**src/rtl/sram_controller_pkg.sv**
```systemverilog
// Shared types and constants for the 16-bit SRAM controller.
// Imported by the interface and the controller.
package sram_controller_pkg;

    typedef enum logic [1:0] {
        IDLE,
        LOW,
        HIGH,
        DONE
    } state_t;

    localparam int          SRAM_WAIT_DEF = 1;
    localparam logic [31:0] MEM_BASE_DEF  = 32'd1024;
    localparam int          WORD_W        = 17;
    localparam int          HADDR_W       = 18;

endpackage

```
**src/rtl/sram_controller_if.sv**
```systemverilog
// Pipeline MEM-stage request bus and SRAM pad signals.
// master = pipeline/pad side, slave = controller.
interface sram_controller_if;
    import sram_controller_pkg::*;

    logic               mem_r_en;
    logic               mem_w_en;
    logic [31:0]        address;
    logic [31:0]        wdata;
    logic [31:0]        rdata;
    logic               ready;
    logic [HADDR_W-1:0] sram_addr;
    logic [15:0]        sram_dq_out;
    logic [15:0]        sram_dq_in;
    logic               sram_dq_oe;
    logic               sram_we_n;

    modport master (
        output mem_r_en, mem_w_en, address, wdata, sram_dq_in,
        input  rdata, ready, sram_addr, sram_dq_out, sram_dq_oe, sram_we_n
    );

    modport slave (
        input  mem_r_en, mem_w_en, address, wdata, sram_dq_in,
        output rdata, ready, sram_addr, sram_dq_out, sram_dq_oe, sram_we_n
    );

endinterface

```
**src/rtl/sram_controller.sv**
```systemverilog
// Splits each 32-bit load/store into two 16-bit SRAM accesses.
// ready drops for the whole access so the pipeline freezes.
module sram_controller
    import sram_controller_pkg::*;
#(
    parameter int          SRAM_WAIT = SRAM_WAIT_DEF,
    parameter logic [31:0] MEM_BASE  = MEM_BASE_DEF
) (
    input logic              clk,
    input logic              rst,
    sram_controller_if.slave bus
);

    localparam logic [3:0] LAST = 4'(SRAM_WAIT - 1);

    state_t             state, state_d;
    logic [3:0]         cnt, cnt_d;
    logic               op_wr, op_wr_d;
    logic [31:0]        addr_q, addr_d;
    logic [31:0]        wdata_q, wdata_d;
    logic [31:0]        rdata_q, rdata_d;
    logic [HADDR_W-1:0] saddr_q, saddr_d;
    logic [15:0]        dq_q, dq_d;
    logic               oe_q, oe_d;
    logic               we_n_q, we_n_d;
    logic [31:0]        eff;
    logic [WORD_W-1:0]  word;
    logic               req;
    logic               last;
    logic               unused_eff;

    assign req  = bus.mem_r_en | bus.mem_w_en;
    assign last = (cnt == LAST);

    // Sequencing of the two halves plus request and read-data capture
    always_comb begin
        state_d = state;
        cnt_d   = cnt + 4'd1;
        op_wr_d = op_wr;
        addr_d  = addr_q;
        wdata_d = wdata_q;
        rdata_d = rdata_q;
        unique case (state)
            IDLE: begin
                cnt_d = '0;
                if (req) begin
                    state_d = LOW;
                    op_wr_d = bus.mem_w_en;
                    addr_d  = bus.address;
                    wdata_d = bus.wdata;
                end
            end
            LOW: begin
                if (last) begin
                    state_d = HIGH;
                    cnt_d   = '0;
                    if (!op_wr) rdata_d[15:0] = bus.sram_dq_in;
                end
            end
            HIGH: begin
                if (last) begin
                    state_d = DONE;
                    cnt_d   = '0;
                    if (!op_wr) rdata_d[31:16] = bus.sram_dq_in;
                end
            end
            DONE: begin
                state_d = IDLE;
                cnt_d   = '0;
            end
            default: begin
                state_d = IDLE;
                cnt_d   = '0;
            end
        endcase
    end

    // Low 2 bits select the byte; bits above 18 fall off so the index wraps
    assign eff        = addr_d - MEM_BASE;
    assign word       = eff[18:2];
    assign unused_eff = ^{eff[31:19], eff[1:0]};

    // Pad values for the coming cycle; address and data hold when idle
    always_comb begin
        saddr_d = saddr_q;
        dq_d    = dq_q;
        oe_d    = 1'b0;
        we_n_d  = 1'b1;
        if (state_d == LOW || state_d == HIGH) begin
            saddr_d = {word, state_d == HIGH};
            if (op_wr_d) begin
                oe_d   = 1'b1;
                we_n_d = 1'b0;
                dq_d   = (state_d == HIGH) ? wdata_d[31:16]
                                           : wdata_d[15:0];
            end
        end
    end

    // State and registered pad outputs; reset aborts any access
    always_ff @(posedge clk) begin
        if (rst) begin
            state   <= IDLE;
            cnt     <= '0;
            op_wr   <= 1'b0;
            addr_q  <= '0;
            wdata_q <= '0;
            rdata_q <= '0;
            saddr_q <= '0;
            dq_q    <= '0;
            oe_q    <= 1'b0;
            we_n_q  <= 1'b1;
        end else begin
            state   <= state_d;
            cnt     <= cnt_d;
            op_wr   <= op_wr_d;
            addr_q  <= addr_d;
            wdata_q <= wdata_d;
            rdata_q <= rdata_d;
            saddr_q <= saddr_d;
            dq_q    <= dq_d;
            oe_q    <= oe_d;
            we_n_q  <= we_n_d;
        end
    end

    assign bus.ready       = (state == DONE) || (state == IDLE && !req);
    assign bus.rdata       = rdata_q;
    assign bus.sram_addr   = saddr_q;
    assign bus.sram_dq_out = dq_q;
    assign bus.sram_dq_oe  = oe_q;
    assign bus.sram_we_n   = we_n_q;

endmodule

```
**src/flat_wrapper.sv**
```systemverilog
// flat-port wrapper written by rule: the top's interface ports become plain ports
module sram_controller_flat import sram_controller_pkg::*;
#(
    parameter int          SRAM_WAIT = SRAM_WAIT_DEF,
    parameter logic [31:0] MEM_BASE  = MEM_BASE_DEF
)
  (clk, rst, bus_mem_r_en, bus_mem_w_en, bus_address, bus_wdata, bus_sram_dq_in, bus_rdata, bus_ready, bus_sram_addr, bus_sram_dq_out, bus_sram_dq_oe, bus_sram_we_n);
  sram_controller_if bus_i ();
  input logic clk;
  input logic rst;
  input wire logic [$bits(bus_i.mem_r_en)-1:0] bus_mem_r_en;
  input wire logic [$bits(bus_i.mem_w_en)-1:0] bus_mem_w_en;
  input wire logic [$bits(bus_i.address)-1:0] bus_address;
  input wire logic [$bits(bus_i.wdata)-1:0] bus_wdata;
  input wire logic [$bits(bus_i.sram_dq_in)-1:0] bus_sram_dq_in;
  output wire logic [$bits(bus_i.rdata)-1:0] bus_rdata;
  output wire logic [$bits(bus_i.ready)-1:0] bus_ready;
  output wire logic [$bits(bus_i.sram_addr)-1:0] bus_sram_addr;
  output wire logic [$bits(bus_i.sram_dq_out)-1:0] bus_sram_dq_out;
  output wire logic [$bits(bus_i.sram_dq_oe)-1:0] bus_sram_dq_oe;
  output wire logic [$bits(bus_i.sram_we_n)-1:0] bus_sram_we_n;
  assign bus_i.mem_r_en = bus_mem_r_en;
  assign bus_i.mem_w_en = bus_mem_w_en;
  assign bus_i.address = bus_address;
  assign bus_i.wdata = bus_wdata;
  assign bus_i.sram_dq_in = bus_sram_dq_in;
  assign bus_rdata = bus_i.rdata;
  assign bus_ready = bus_i.ready;
  assign bus_sram_addr = bus_i.sram_addr;
  assign bus_sram_dq_out = bus_i.sram_dq_out;
  assign bus_sram_dq_oe = bus_i.sram_dq_oe;
  assign bus_sram_we_n = bus_i.sram_we_n;
  sram_controller #(.SRAM_WAIT(SRAM_WAIT), .MEM_BASE(MEM_BASE)) u_core (.clk(clk), .rst(rst), .bus(bus_i));
endmodule
```
**config.mk**
```make
export PLATFORM = asap7
export DESIGN_NAME = sram_controller_flat
export DESIGN_NICKNAME = d
export VERILOG_FILES = /design/src/rtl/sram_controller_pkg.sv /design/src/rtl/sram_controller_if.sv /design/src/rtl/sram_controller.sv /design/src/flat_wrapper.sv
export SDC_FILE = /design/constraint.sdc
export NUM_CORES = 1
export LEC_CHECK = 0
export ABC_AREA = 1
export BUFFER_PORTS_ARGS = -buffer_cell BUFx2_ASAP7_75t_R
export CAP_MARGIN = 20
export CORE_UTILIZATION = 45
export CORNER = BC
export DETAILED_ROUTE_END_ITERATION = 10
export MAX_ROUTING_LAYER = M5
export PLACE_DENSITY = 0.71
export SYNTH_ARGS = -nofsm -noshare
export SYNTH_HDL_FRONTEND = slang
export SYNTH_SLANG_ARGS = --single-unit
```
**constraint.sdc**
```tcl
# times in ps, capacitances in fF
create_clock -name clk -period 370 [get_ports clk]
set_input_delay 18.5 -clock clk [delete_from_list [all_inputs] [get_ports clk]]
set_output_delay 18.5 -clock clk [all_outputs]
set_load 2 [all_outputs]
```
==> impl_metrics.py, run 1 <==
metrics = {
    "yosys": {
        "ys_seq_area_frac": 0.444,
        "syn_area_sq_um": 81.5,
        "ys_ff_latch": 124,
        "ys_top_cells_by_area": "DFFHQNx1 44%, NOR2x1 14%, AO21x1 7.7%, INVx1 5.0%, OA211x2 4.6%",
        "yosysTopAreaCellShare": 0.444,
        "synth_nets": 724,
        "yosysWarnings": 1,
        "synthFlopType": "DFFHQNx1",
        "synth_cells": 640,
        "synth_area_per_cell_sq_um": 0.127,
        "synth_cell_types": 25,
        "synth_top_cell_by_area": "DFFHQNx1",
        "synth_common_cells": "132 x NOR2x1, 124 x DFFHQNx1, 93 x INVx1",
        "async_reset_ff_frac": 0,
        "yosysMostFrequentCell": "NOR2x1",
    },
    "clocking": {
        "clk_latency_ps": 60,
        "cts_resized": 0,
        "tritoncts": "done",
        "cts_root_buf": "BUFx4",
        "clock_sinks": 124,
        "cts_buffers": 17,
        "clockBufferDepth": 2,
        "clk_pin_slew_ps": 11,
        "cts_max_level": 4,
    },
    "place": {
        "gp_congestion": 0.592,
        "dpl_worst_slack_ps": 36.4,
        "io_buffers": 137,
        "dpl.hpwl_mm": 1.06,
    },
    "global_routing": {
        "grt_remaining_overflow": 0,
        "track_usage": 0.108,
        "grt_max_degree": 84,
        "grt_pass1_vias": 5953,
        "grt_pass1_wl_mm": 2.63,
    },
    "critical_path": {
        "required_ps": 420,
        "arrival_ps": 382,
        "endpoint_kind": "flop",
        "startpoint_type": "flop",
        "crit_type": "reg2reg",
        "cp_max_fo": 33,
    },
    "drt": {
        "first_pass_iters": 4,
        "wl_per_cell_um": 1.61,
        "ant_nets": 0,
        "drt_iter0_drc": 118,
        "drc_errors": 0,
        "wl_mm": 1.62,
        "dr_total_vias": 6032,
        "viasPerCell": 5.99,
    },
    "pwr": {
        "switchingPower_w": 0.000582,
        "clock_power_share": 0.344,
        "peakVddDrop_mv": 4.72,
        "power.density_nw_per_um2": 17700,
        "pwr-share-seq": 0.357,
        "p_comb_frac": 0.299,
        "p_int_w": 0.00132,
        "switching_share": 0.306,
        "leakage_nw": 61.1,
    },
    "cells_and_area": {
        "drive_above_1_share": 0.411,
        "n_fill_cell": 890,
        "final_nets": 980,
        "multi_input_area_sq_um": 38.1,
        "syn2layout_area_growth_pct": 32.0,
        "area.sequential_sq_um": 36.2,
        "insertedDiodeCount": 0,
    },
    "sta": {
        "finalSetupViolCount": 0,
        "slew_headroom": 0.438,
        "worstMarginPinSlew_ps": 180,
        "min_period_ps": 332,
        "skew_ps": 3.30,
        "finalHoldViolCount": 0,
        "slew_violations": 0,
        "rsz0062_at_grt": "no",
        "setup_tns_ps": 0,
        "period_share": 0.898,
        "fmax_ghz": 3.01,
        "setup_slack_ps": 37.9,
    },
    "outcome": {
        "status": "finished, final reports clean",
    },
    "worst_hold_path": {
        "hold_path_class": "in2reg",
    },
    "die": {
        "die_w_um": 15.5,
        "io_pins": 153,
        "die-area_sq_um": 239,
        "core-area_sq_um": 177,
        "start_util": 0.460,
        "die_h_um": 15.5,
        "row_count": 49,
    },
    "run": {
        "drv_cap": 0,
    },
}
routing by layer:
| metal | vias to the layer above | track usage | routed length, um |
|---|---|---|---|
| M3 | 251 | 0.170 | 783 |
| M5 | 0 | 0.0349 | 82 |
| M7 | - | - | 0 |
| M2 | 3158 | 0.174 | 662 |
| M4 | 91 | 0.0246 | 94 |
| M6 | 0 | - | 0 |
| M1 | 2532 | - | - |
power by group through the flow:
| stage | sequential, W | clock [W] | combinational [W] |
|---|---|---|---|
| final | 0.000679 | 0.000654 | 0.000570 |
| after global routing | 0.000683 | 0.000675 | 0.000596 |
| after CTS | 0.000679 | 0.000660 | 0.000566 |
| after detailed placement | 0.000693 | 0 | 0.000534 |
| after global placement | 0.000692 | 0 | 0.000529 |
| after floorplan | 0.000689 | 0 | 0.000439 |
final cells by class:
| cell class | count | share of cell area |
|---|---|---|
| clock buffer | 26 | 0.0525 |
| clock inverter | 6 | 0.00407 |
| multi-input combinational | 384 | 0.354 |
| timing repair buffer | 273 | 0.187 |
| sequential | 124 | 0.336 |
| tap | 98 | 0.0266 |
| inverter | 96 | 0.0396 |
metrics by stage:
step / power [W] / hold slack, ps / instances / instance area, sq um / utilization
6_report: 0.00190 / 1.72 / 1007 / 108 / 0.607
5_1_grt: 0.00195 / 0.0326 / 1007 / 108 / 0.607
4_1_cts: 0.00191 / 0.150 / 1003 / 107 / 0.605
3_5_place_dp: 0.00123 / 36.2 / 843 / 91.9 / 0.518
3_3_place_gp: 0.00122 / 36.0 / 843 / 91.9 / 0.518
2_1_floorplan: 0.00113 / 25.0 / 640 / 81.5 / -
critical path, cell delays in order (launching register included):
cell and delay [ps]:
DFFHQNx1 50, NAND2x2 33, INVx3 13, NAND2x2 22, OAI21x1 22, INVx2 10, OAI21x1 41, NAND2x2 77
NOR3x1 29, NOR2x1 12
path summary, 6_finish.rpt:
path                                              from                                       to  slack, ps  depth (start not counted)
hold reg to reg   u_core.bus.sram_addr[4]$_SDFFE_PP0P_     u_core.bus.sram_addr[4]$_SDFFE_PP0P_         36                          1
hold / removal                         bus_address[11]             u_core.addr_q[11]$_SDFF_PP0_          2                          5
setup reg to reg            u_core.state[1]$_SDFF_PP0_  u_core.bus.sram_dq_out[12]$_SDFFE_PP0P_         38                          9
setup / recovery            u_core.state[1]$_SDFF_PP0_  u_core.bus.sram_dq_out[12]$_SDFFE_PP0P_         38                          9
state kept, by name, summed over array words and instances (netlist names):
register / flops
u_core.bus.sram_dq_oe: 1
u_core.addr_q: 17
u_core.bus.sram_dq_out: 16
u_core.cnt: 4
u_core.bus.rdata: 32
u_core.wdata_q: 32
u_core.state: 2
u_core.op_wr: 1
u_core.bus.sram_we_n: 1
u_core.bus.sram_addr: 18
cells by family (layout without fill, tap and decap cells):
logic type	Yosys count	count (layout)	synth area share
AOI/OAI and AO/OA	167	167	0.212
xor gates and xnor gates	4	4	0.00787
buffers and inverters	132	401	0.0882
DFF	124	124	0.444
and+or+nand+nor	213	213	0.248
placed cells by master (no fill, tap or decap), drive strengths merged:
| cell type | n |
|---|---|
| AO21 | 72 |
| OR4 | 1 |
| NOR2 | 134 |
| AOI21 | 31 |
| NAND3 | 1 |
| AND3 | 2 |
| DFFHQN | 124 |
| BUF | 299 |
| AO22 | 1 |
| OA21 | 10 |
| AND2 | 13 |
| OR2 | 1 |
| NAND2 | 45 |
| OA211 | 32 |
| XNOR2 | 1 |
| OAI21 | 21 |
| XOR2 | 3 |
| INV | 102 |
| NOR3 | 16 |
what timing repair did:
item,CTS,global route
hold buffers,128,4
setup buffers,0,0
endpoints found under the setup margin,0,0
endpoints found under the hold margin,106,6
(Power assumes the default switching activity.)
==> run 2, diff against run 1 <==
--- a/config.mk
+++ b/config.mk
@@ -8,11 +8,11 @@
 export ABC_AREA = 1
 export BUFFER_PORTS_ARGS = -buffer_cell BUFx2_ASAP7_75t_R
 export CAP_MARGIN = 20
-export CORE_UTILIZATION = 45
+export CORE_UTILIZATION = 25
 export CORNER = BC
 export DETAILED_ROUTE_END_ITERATION = 10
 export MAX_ROUTING_LAYER = M5
-export PLACE_DENSITY = 0.71
+export PLACE_DENSITY = 0.46
 export SYNTH_ARGS = -nofsm -noshare
 export SYNTH_HDL_FRONTEND = slang
 export SYNTH_SLANG_ARGS = --single-unit
==> run 2 against run 1 <==
Compared with the run above: first-iteration DRC count is 15% lower; maximum frequency is 4.5% higher; worst setup slack better by 14 ps; hold slack better by 3.4 ps; non-clock buffer count is 44 higher; design area is 4.6% higher; die area is 68% higher; clock power is 14% higher; wire length is 12% higher; total power is 5.4% higher; sequential power hardly changed; flip-flop and latch count stayed put; critical endpoint is now u_core.bus.sram_dq_out[8]$_SDFFE_PP0P_.
==> impl_metrics.py, run 2 (same netlist as run 1, synthesis figures left out) <==
metrics = {
    "outcome": {
        "status": "finished, final reports clean",
    },
    "cells_and_area": {
        "mostFrequentLayoutCells": "310 x BUFx2, 132 x NOR2x1, 124 x DFFHQNx1",
        "final_nets": 1024,
        "fin_area_sq_um": 113,
        "fin_util": 0.351,
        "final_common_cell": "BUFx2",
        "insertedDiodeCount": 0,
        "drive_above_1_share": 0.439,
        "syn2layout_area_growth_pct": 38.2,
    },
    "sta": {
        "setup_slack_ps": 52.1,
        "finalHoldViolCount": 0,
        "slew_headroom": 0.472,
        "slew_violations": 0,
        "rsz0062_at_grt": "no",
        "fmax_ghz": 3.15,
        "skew_ps": 3.33,
        "finalSetupViolCount": 0,
        "min_period_ps": 318,
        "period_share": 0.859,
        "worstMarginPinSlew_ps": 169,
        "setup_tns_ps": 0,
    },
    "drt": {
        "wl_mm": 1.81,
        "viasPerCell": 5.62,
        "wl_m2_um": 813,
        "wl_per_cell_um": 1.67,
        "drc_errors": 0,
        "wl_m4_um": 98,
        "ant_nets": 0,
        "first_pass_iters": 3,
        "drt_iter0_drc": 100,
        "dr_total_vias": 6098,
        "route.m3.wl_um": 821,
    },
    "die": {
        "die-area_sq_um": 402,
        "io_pins": 153,
        "die_h_um": 20.1,
        "row_count": 66,
        "start_util": 0.254,
        "die_w_um": 20.1,
        "core-area_sq_um": 320,
    },
    "run": {
        "drv_cap": 0,
    },
    "pwr": {
        "leakage_nw": 64.1,
        "power.total_w": 0.00201,
        "peakVddDrop_mv": 4.24,
        "power.density_nw_per_um2": 17800,
    },
    "clocking": {
        "cts_max_level": 4,
        "clockBufferDepth": 2,
        "cts_root_buf": "BUFx4",
        "cts_resized": 0,
        "clock_sinks": 124,
        "cts_buffers": 17,
        "clk_pin_slew_ps": 13,
        "tritoncts": "done",
        "clk_latency_ps": 62,
    },
    "critical_path": {
        "path_common_cell": "NAND2x2",
        "crit_slowest_cell": "DFFHQNx1",
        "startpoint_type": "flop",
        "crit_family": "simple AND/OR/NAND/NOR gates",
        "worstPathCellList": "NAND2x2 > INVx3 > NAND2x2 > OAI21x1 > NOR2x2 > NAND2x2 > NOR2x1 > NOR3x1 > NOR2x1",
        "crit_path_max_incr_delay_ps": 50,
        "critPathBufInv": 1,
        "arrival_ps": 370,
        "cp_max_fo": 18,
        "required_ps": 422,
        "endpoint_kind": "flop",
        "crit_type": "reg2reg",
    },
    "place": {
        "dpl_worst_slack_ps": 46.2,
        "gp_congestion": 0.547,
        "io_buffers": 137,
        "dpl.hpwl_mm": 1.20,
        "dpl_cell_area_sq_um": 93.0,
    },
    "global_routing": {
        "track_usage": 0.0733,
        "grt_max_degree": 73,
        "grt_pass1_wl_mm": 2.93,
        "grt_pass1_vias": 6099,
        "grt_remaining_overflow": 0,
    },
    "worst_hold_path": {
        "hold_path_class": "in2reg",
    },
}
-- run 2: cell count changes in the layout (fill, tap and decap cells not counted), sizes merged --
| cell | before | now |
|---|---|---|
| BUF | 299 | 344 |
| INV | 102 | 101 |
-- run 2: per-stage QoR --
step	hold slack [ps]	cells
3_3_place_gp	36.1	880
4_1_cts	0.105	1080
3_5_place_dp	36.1	880
5_1_grt	2.88	1085
2_1_floorplan	25.0	640
6_report	5.11	1085
-- run 2: worst register-to-register path, delay by kind of cell (launching register included) --
family	cells	stage delay [ps]
buf+inv	1	15
compound gates	1	33
flops	1	50
simple gates	7	211
-- run 2: repair_timing --
action                                 CTS  global route
setup buffers                            0             0
endpoints found under the hold margin  113             7
hold buffers                           168             5
-- run 2: power by group --
part / switching [W] / total [W] / internal [W]
clock network: 0.000242 / 0.000743 / 0.000500
logic: 0.000329 / 0.000585 / 0.000257
registers: 0.0000405 / 0.000677 / 0.000637
-- run 2: final cells by class --
class	count	area, sq um
timing repair buffer	317	23.3
fill	1654	208
tap	132	3.85
multi-input combinational	384	38.1
clock inverter	5	0.525
clock buffer	27	6.37
inverter	96	4.26
sequential	124	36.2
-- run 2: routing by layer --
| layer | global-route usage | share of wire | vias up |
|---|---|---|---|
| M7 | - | 0 | - |
| M6 | - | 0 | 0 |
| M5 | 0.0205 | 0.042 | 0 |
| M4 | 0.0194 | 0.054 | 96 |
| M3 | 0.106 | 0.45 | 215 |
| M2 | 0.130 | 0.45 | 3167 |
| M1 | - | - | 2620 |
-- run 2: path summary, 6_finish.rpt --
kind,from,end,slack (ps),cells past startpoint
setup reg to reg,u_core.state[1]$_SDFF_PP0_,u_core.bus.sram_dq_out[8]$_SDFFE_PP0P_,52,9
setup / recovery,u_core.state[1]$_SDFF_PP0_,u_core.bus.sram_dq_out[8]$_SDFFE_PP0P_,52,9
hold reg to reg,u_core.bus.sram_addr[9]$_SDFFE_PP0P_,u_core.bus.sram_addr[9]$_SDFFE_PP0P_,36,1
hold / removal,bus_address[2],u_core.addr_q[2]$_SDFF_PP0_,5,6
==> run 3, diff against run 2 <==
==> constraint.sdc (replaced) <==
# times in ps, capacitances in fF
create_clock -name clk -period 366 [get_ports clk]
set_input_delay 18.3 -clock clk [delete_from_list [all_inputs] [get_ports clk]]
set_output_delay 18.3 -clock clk [all_outputs]
set_load 2 [all_outputs]
==> run 3 against run 2 <==
Compared with the run above: via count is essentially flat; worst setup slack lost 1.4 ps; clock skew grew 0.44 ps; flip-flop and latch count is the same; clock power shrank 6.7%; hold slack gained 0.44 ps; global-route usage grew 0.15 points; total power shrank 1.6%; register-to-register slack is essentially flat; count of clock-buffer cells in the layout grew 1; maximum frequency grew 0.84%.
==> impl_metrics.py, run 3 (same netlist as run 1, synthesis figures left out) <==
metrics = {
    "outcome": {
        "status": "finished, final reports clean",
    },
    "sta": {
        "setup_slack_ps": 50.7,
        "rsz0062_at_grt": "no",
        "min_period_ps": 315,
        "fmax_ghz": 3.17,
        "finalSetupViolCount": 0,
        "slew_headroom": 0.459,
        "slew_violations": 0,
        "setup_tns_ps": 0,
        "worstMarginPinSlew_ps": 173,
        "skew_ps": 3.77,
        "finalHoldViolCount": 0,
        "period_share": 0.861,
    },
    "drt": {
        "wl_mm": 1.81,
        "dr_total_vias": 6093,
        "drc_errors": 0,
        "wl_per_cell_um": 1.66,
        "viasPerCell": 5.59,
        "ant_nets": 0,
        "first_pass_iters": 3,
        "drt_iter0_drc": 91,
    },
    "die": {
        "start_util": 0.254,
        "row_count": 66,
        "io_pins": 153,
        "die-area_sq_um": 402,
        "die_w_um": 20.1,
        "core-area_sq_um": 320,
        "die_h_um": 20.1,
    },
    "place": {
        "io_buffers": 137,
        "dpl_cell_area_sq_um": 93.3,
        "dpl.hpwl_mm": 1.20,
        "gp_congestion": 0.550,
        "dpl_worst_slack_ps": 42.5,
    },
    "cells_and_area": {
        "mostFrequentLayoutCells": "314 x BUFx2, 132 x NOR2x1, 124 x DFFHQNx1",
        "n_fill_cell": 1623,
        "insertedDiodeCount": 0,
        "final_common_cell": "BUFx2",
        "drive_above_1_share": 0.442,
        "fin_area_sq_um": 112,
        "fin_util": 0.351,
        "syn2layout_area_growth_pct": 38.0,
        "final_nets": 1029,
    },
    "clocking": {
        "cts_root_buf": "BUFx4",
        "clk_pin_slew_ps": 12,
        "clock_sinks": 124,
        "cts_max_level": 4,
        "tritoncts": "done",
        "clk_latency_ps": 62,
        "clockBufferDepth": 2,
        "cts_buffers": 17,
    },
    "global_routing": {
        "grt_pass1_vias": 6156,
        "grt_remaining_overflow": 0,
        "grt_pass1_wl_mm": 2.98,
        "track_usage": 0.0749,
        "grt_max_degree": 64,
    },
    "critical_path": {
        "crit_type": "reg2reg",
        "arrival_ps": 367,
        "startpoint_type": "flop",
        "endpoint_kind": "flop",
        "cp_max_fo": 18,
        "required_ps": 417,
    },
    "worst_hold_path": {
        "hold_path_class": "in2reg",
    },
    "pwr": {
        "power.density_nw_per_um2": 17500,
        "peakVddDrop_mv": 3.78,
        "power.total_w": 0.00197,
        "leakage_nw": 63.9,
    },
    "run": {
        "drv_cap": 0,
    },
}
## run 3: changes by cell type in the layout (fill, tap and decap cells not counted), sizes merged
cell,before,now
BUF,344,350
INV,101,100
## run 3: critical path, cell delays in order, from the launching register on
cell	delay, ps
DFFHQNx1	50
NAND2x2	33
INVx3	13
NAND2x2	39
OAI21x1	29
NOR2x2	46
NAND2x2	41
NOR2x1	18
NOR3x1	16
NOR2x1	9
## run 3: cell type report
class,instances,area [sq um],share of cell area
Multi-Input combinational cell,384,38.1,0.339
Inverter,96,4.26,0.0379
Sequential cell,124,36.2,0.322
Clock inverter,4,0.321,0.00285
Clock buffer,28,6.01,0.0534
Tap cell,132,3.85,0.0342
Timing Repair Buffer,322,23.7,0.211
## run 3: per-layer routing
metal  vias up  routed length [um]  track usage
M5           0                  77       0.0212
M2        3156                 810        0.133
M6           0                   0            -
M1        2630                   -            -
M4          88                 113       0.0216
M7           -                   0            -
M3         219                 813        0.107
## run 3: report_power, final
group          switching (W)  internal (W)
registers          0.0000407      0.000644
logic               0.000334      0.000262
clock network       0.000230      0.000463
total               0.000604       0.00137
## run 3: repair_timing
action | 4_1_cts | 5_1_grt
hold endpoints to repair | 113 | 0
gates resized for setup | 0 | 0
hold buffers | 176 | 0
setup buffers | 0 | 0
## run 3: per-stage QoR
| step | hold slack (ps) | cells |
|---|---|---|
| after floorplan | 24.8 | 640 |
| after global placement | 36.1 | 882 |
| after detailed placement | 36.1 | 882 |
| after CTS | 1.66 | 1090 |
| after global routing | 1.98 | 1090 |
| final | 5.55 | 1090 |
## run 3: path summary, 6_finish.rpt
path | from | end | slack (ps) | cells after the start
hold reg to reg | u_core.bus.sram_addr[2]$_SDFFE_PP0P_ | u_core.bus.sram_addr[2]$_SDFFE_PP0P_ | 36 | 1
hold / removal | bus_address[2] | u_core.addr_q[2]$_SDFF_PP0_ | 6 | 6
setup / recovery | u_core.state[1]$_SDFF_PP0_ | u_core.bus.sram_dq_out[11]$_SDFFE_PP0P_ | 51 | 9
setup reg to reg | u_core.state[1]$_SDFF_PP0_ | u_core.bus.sram_dq_out[11]$_SDFFE_PP0P_ | 51 | 9
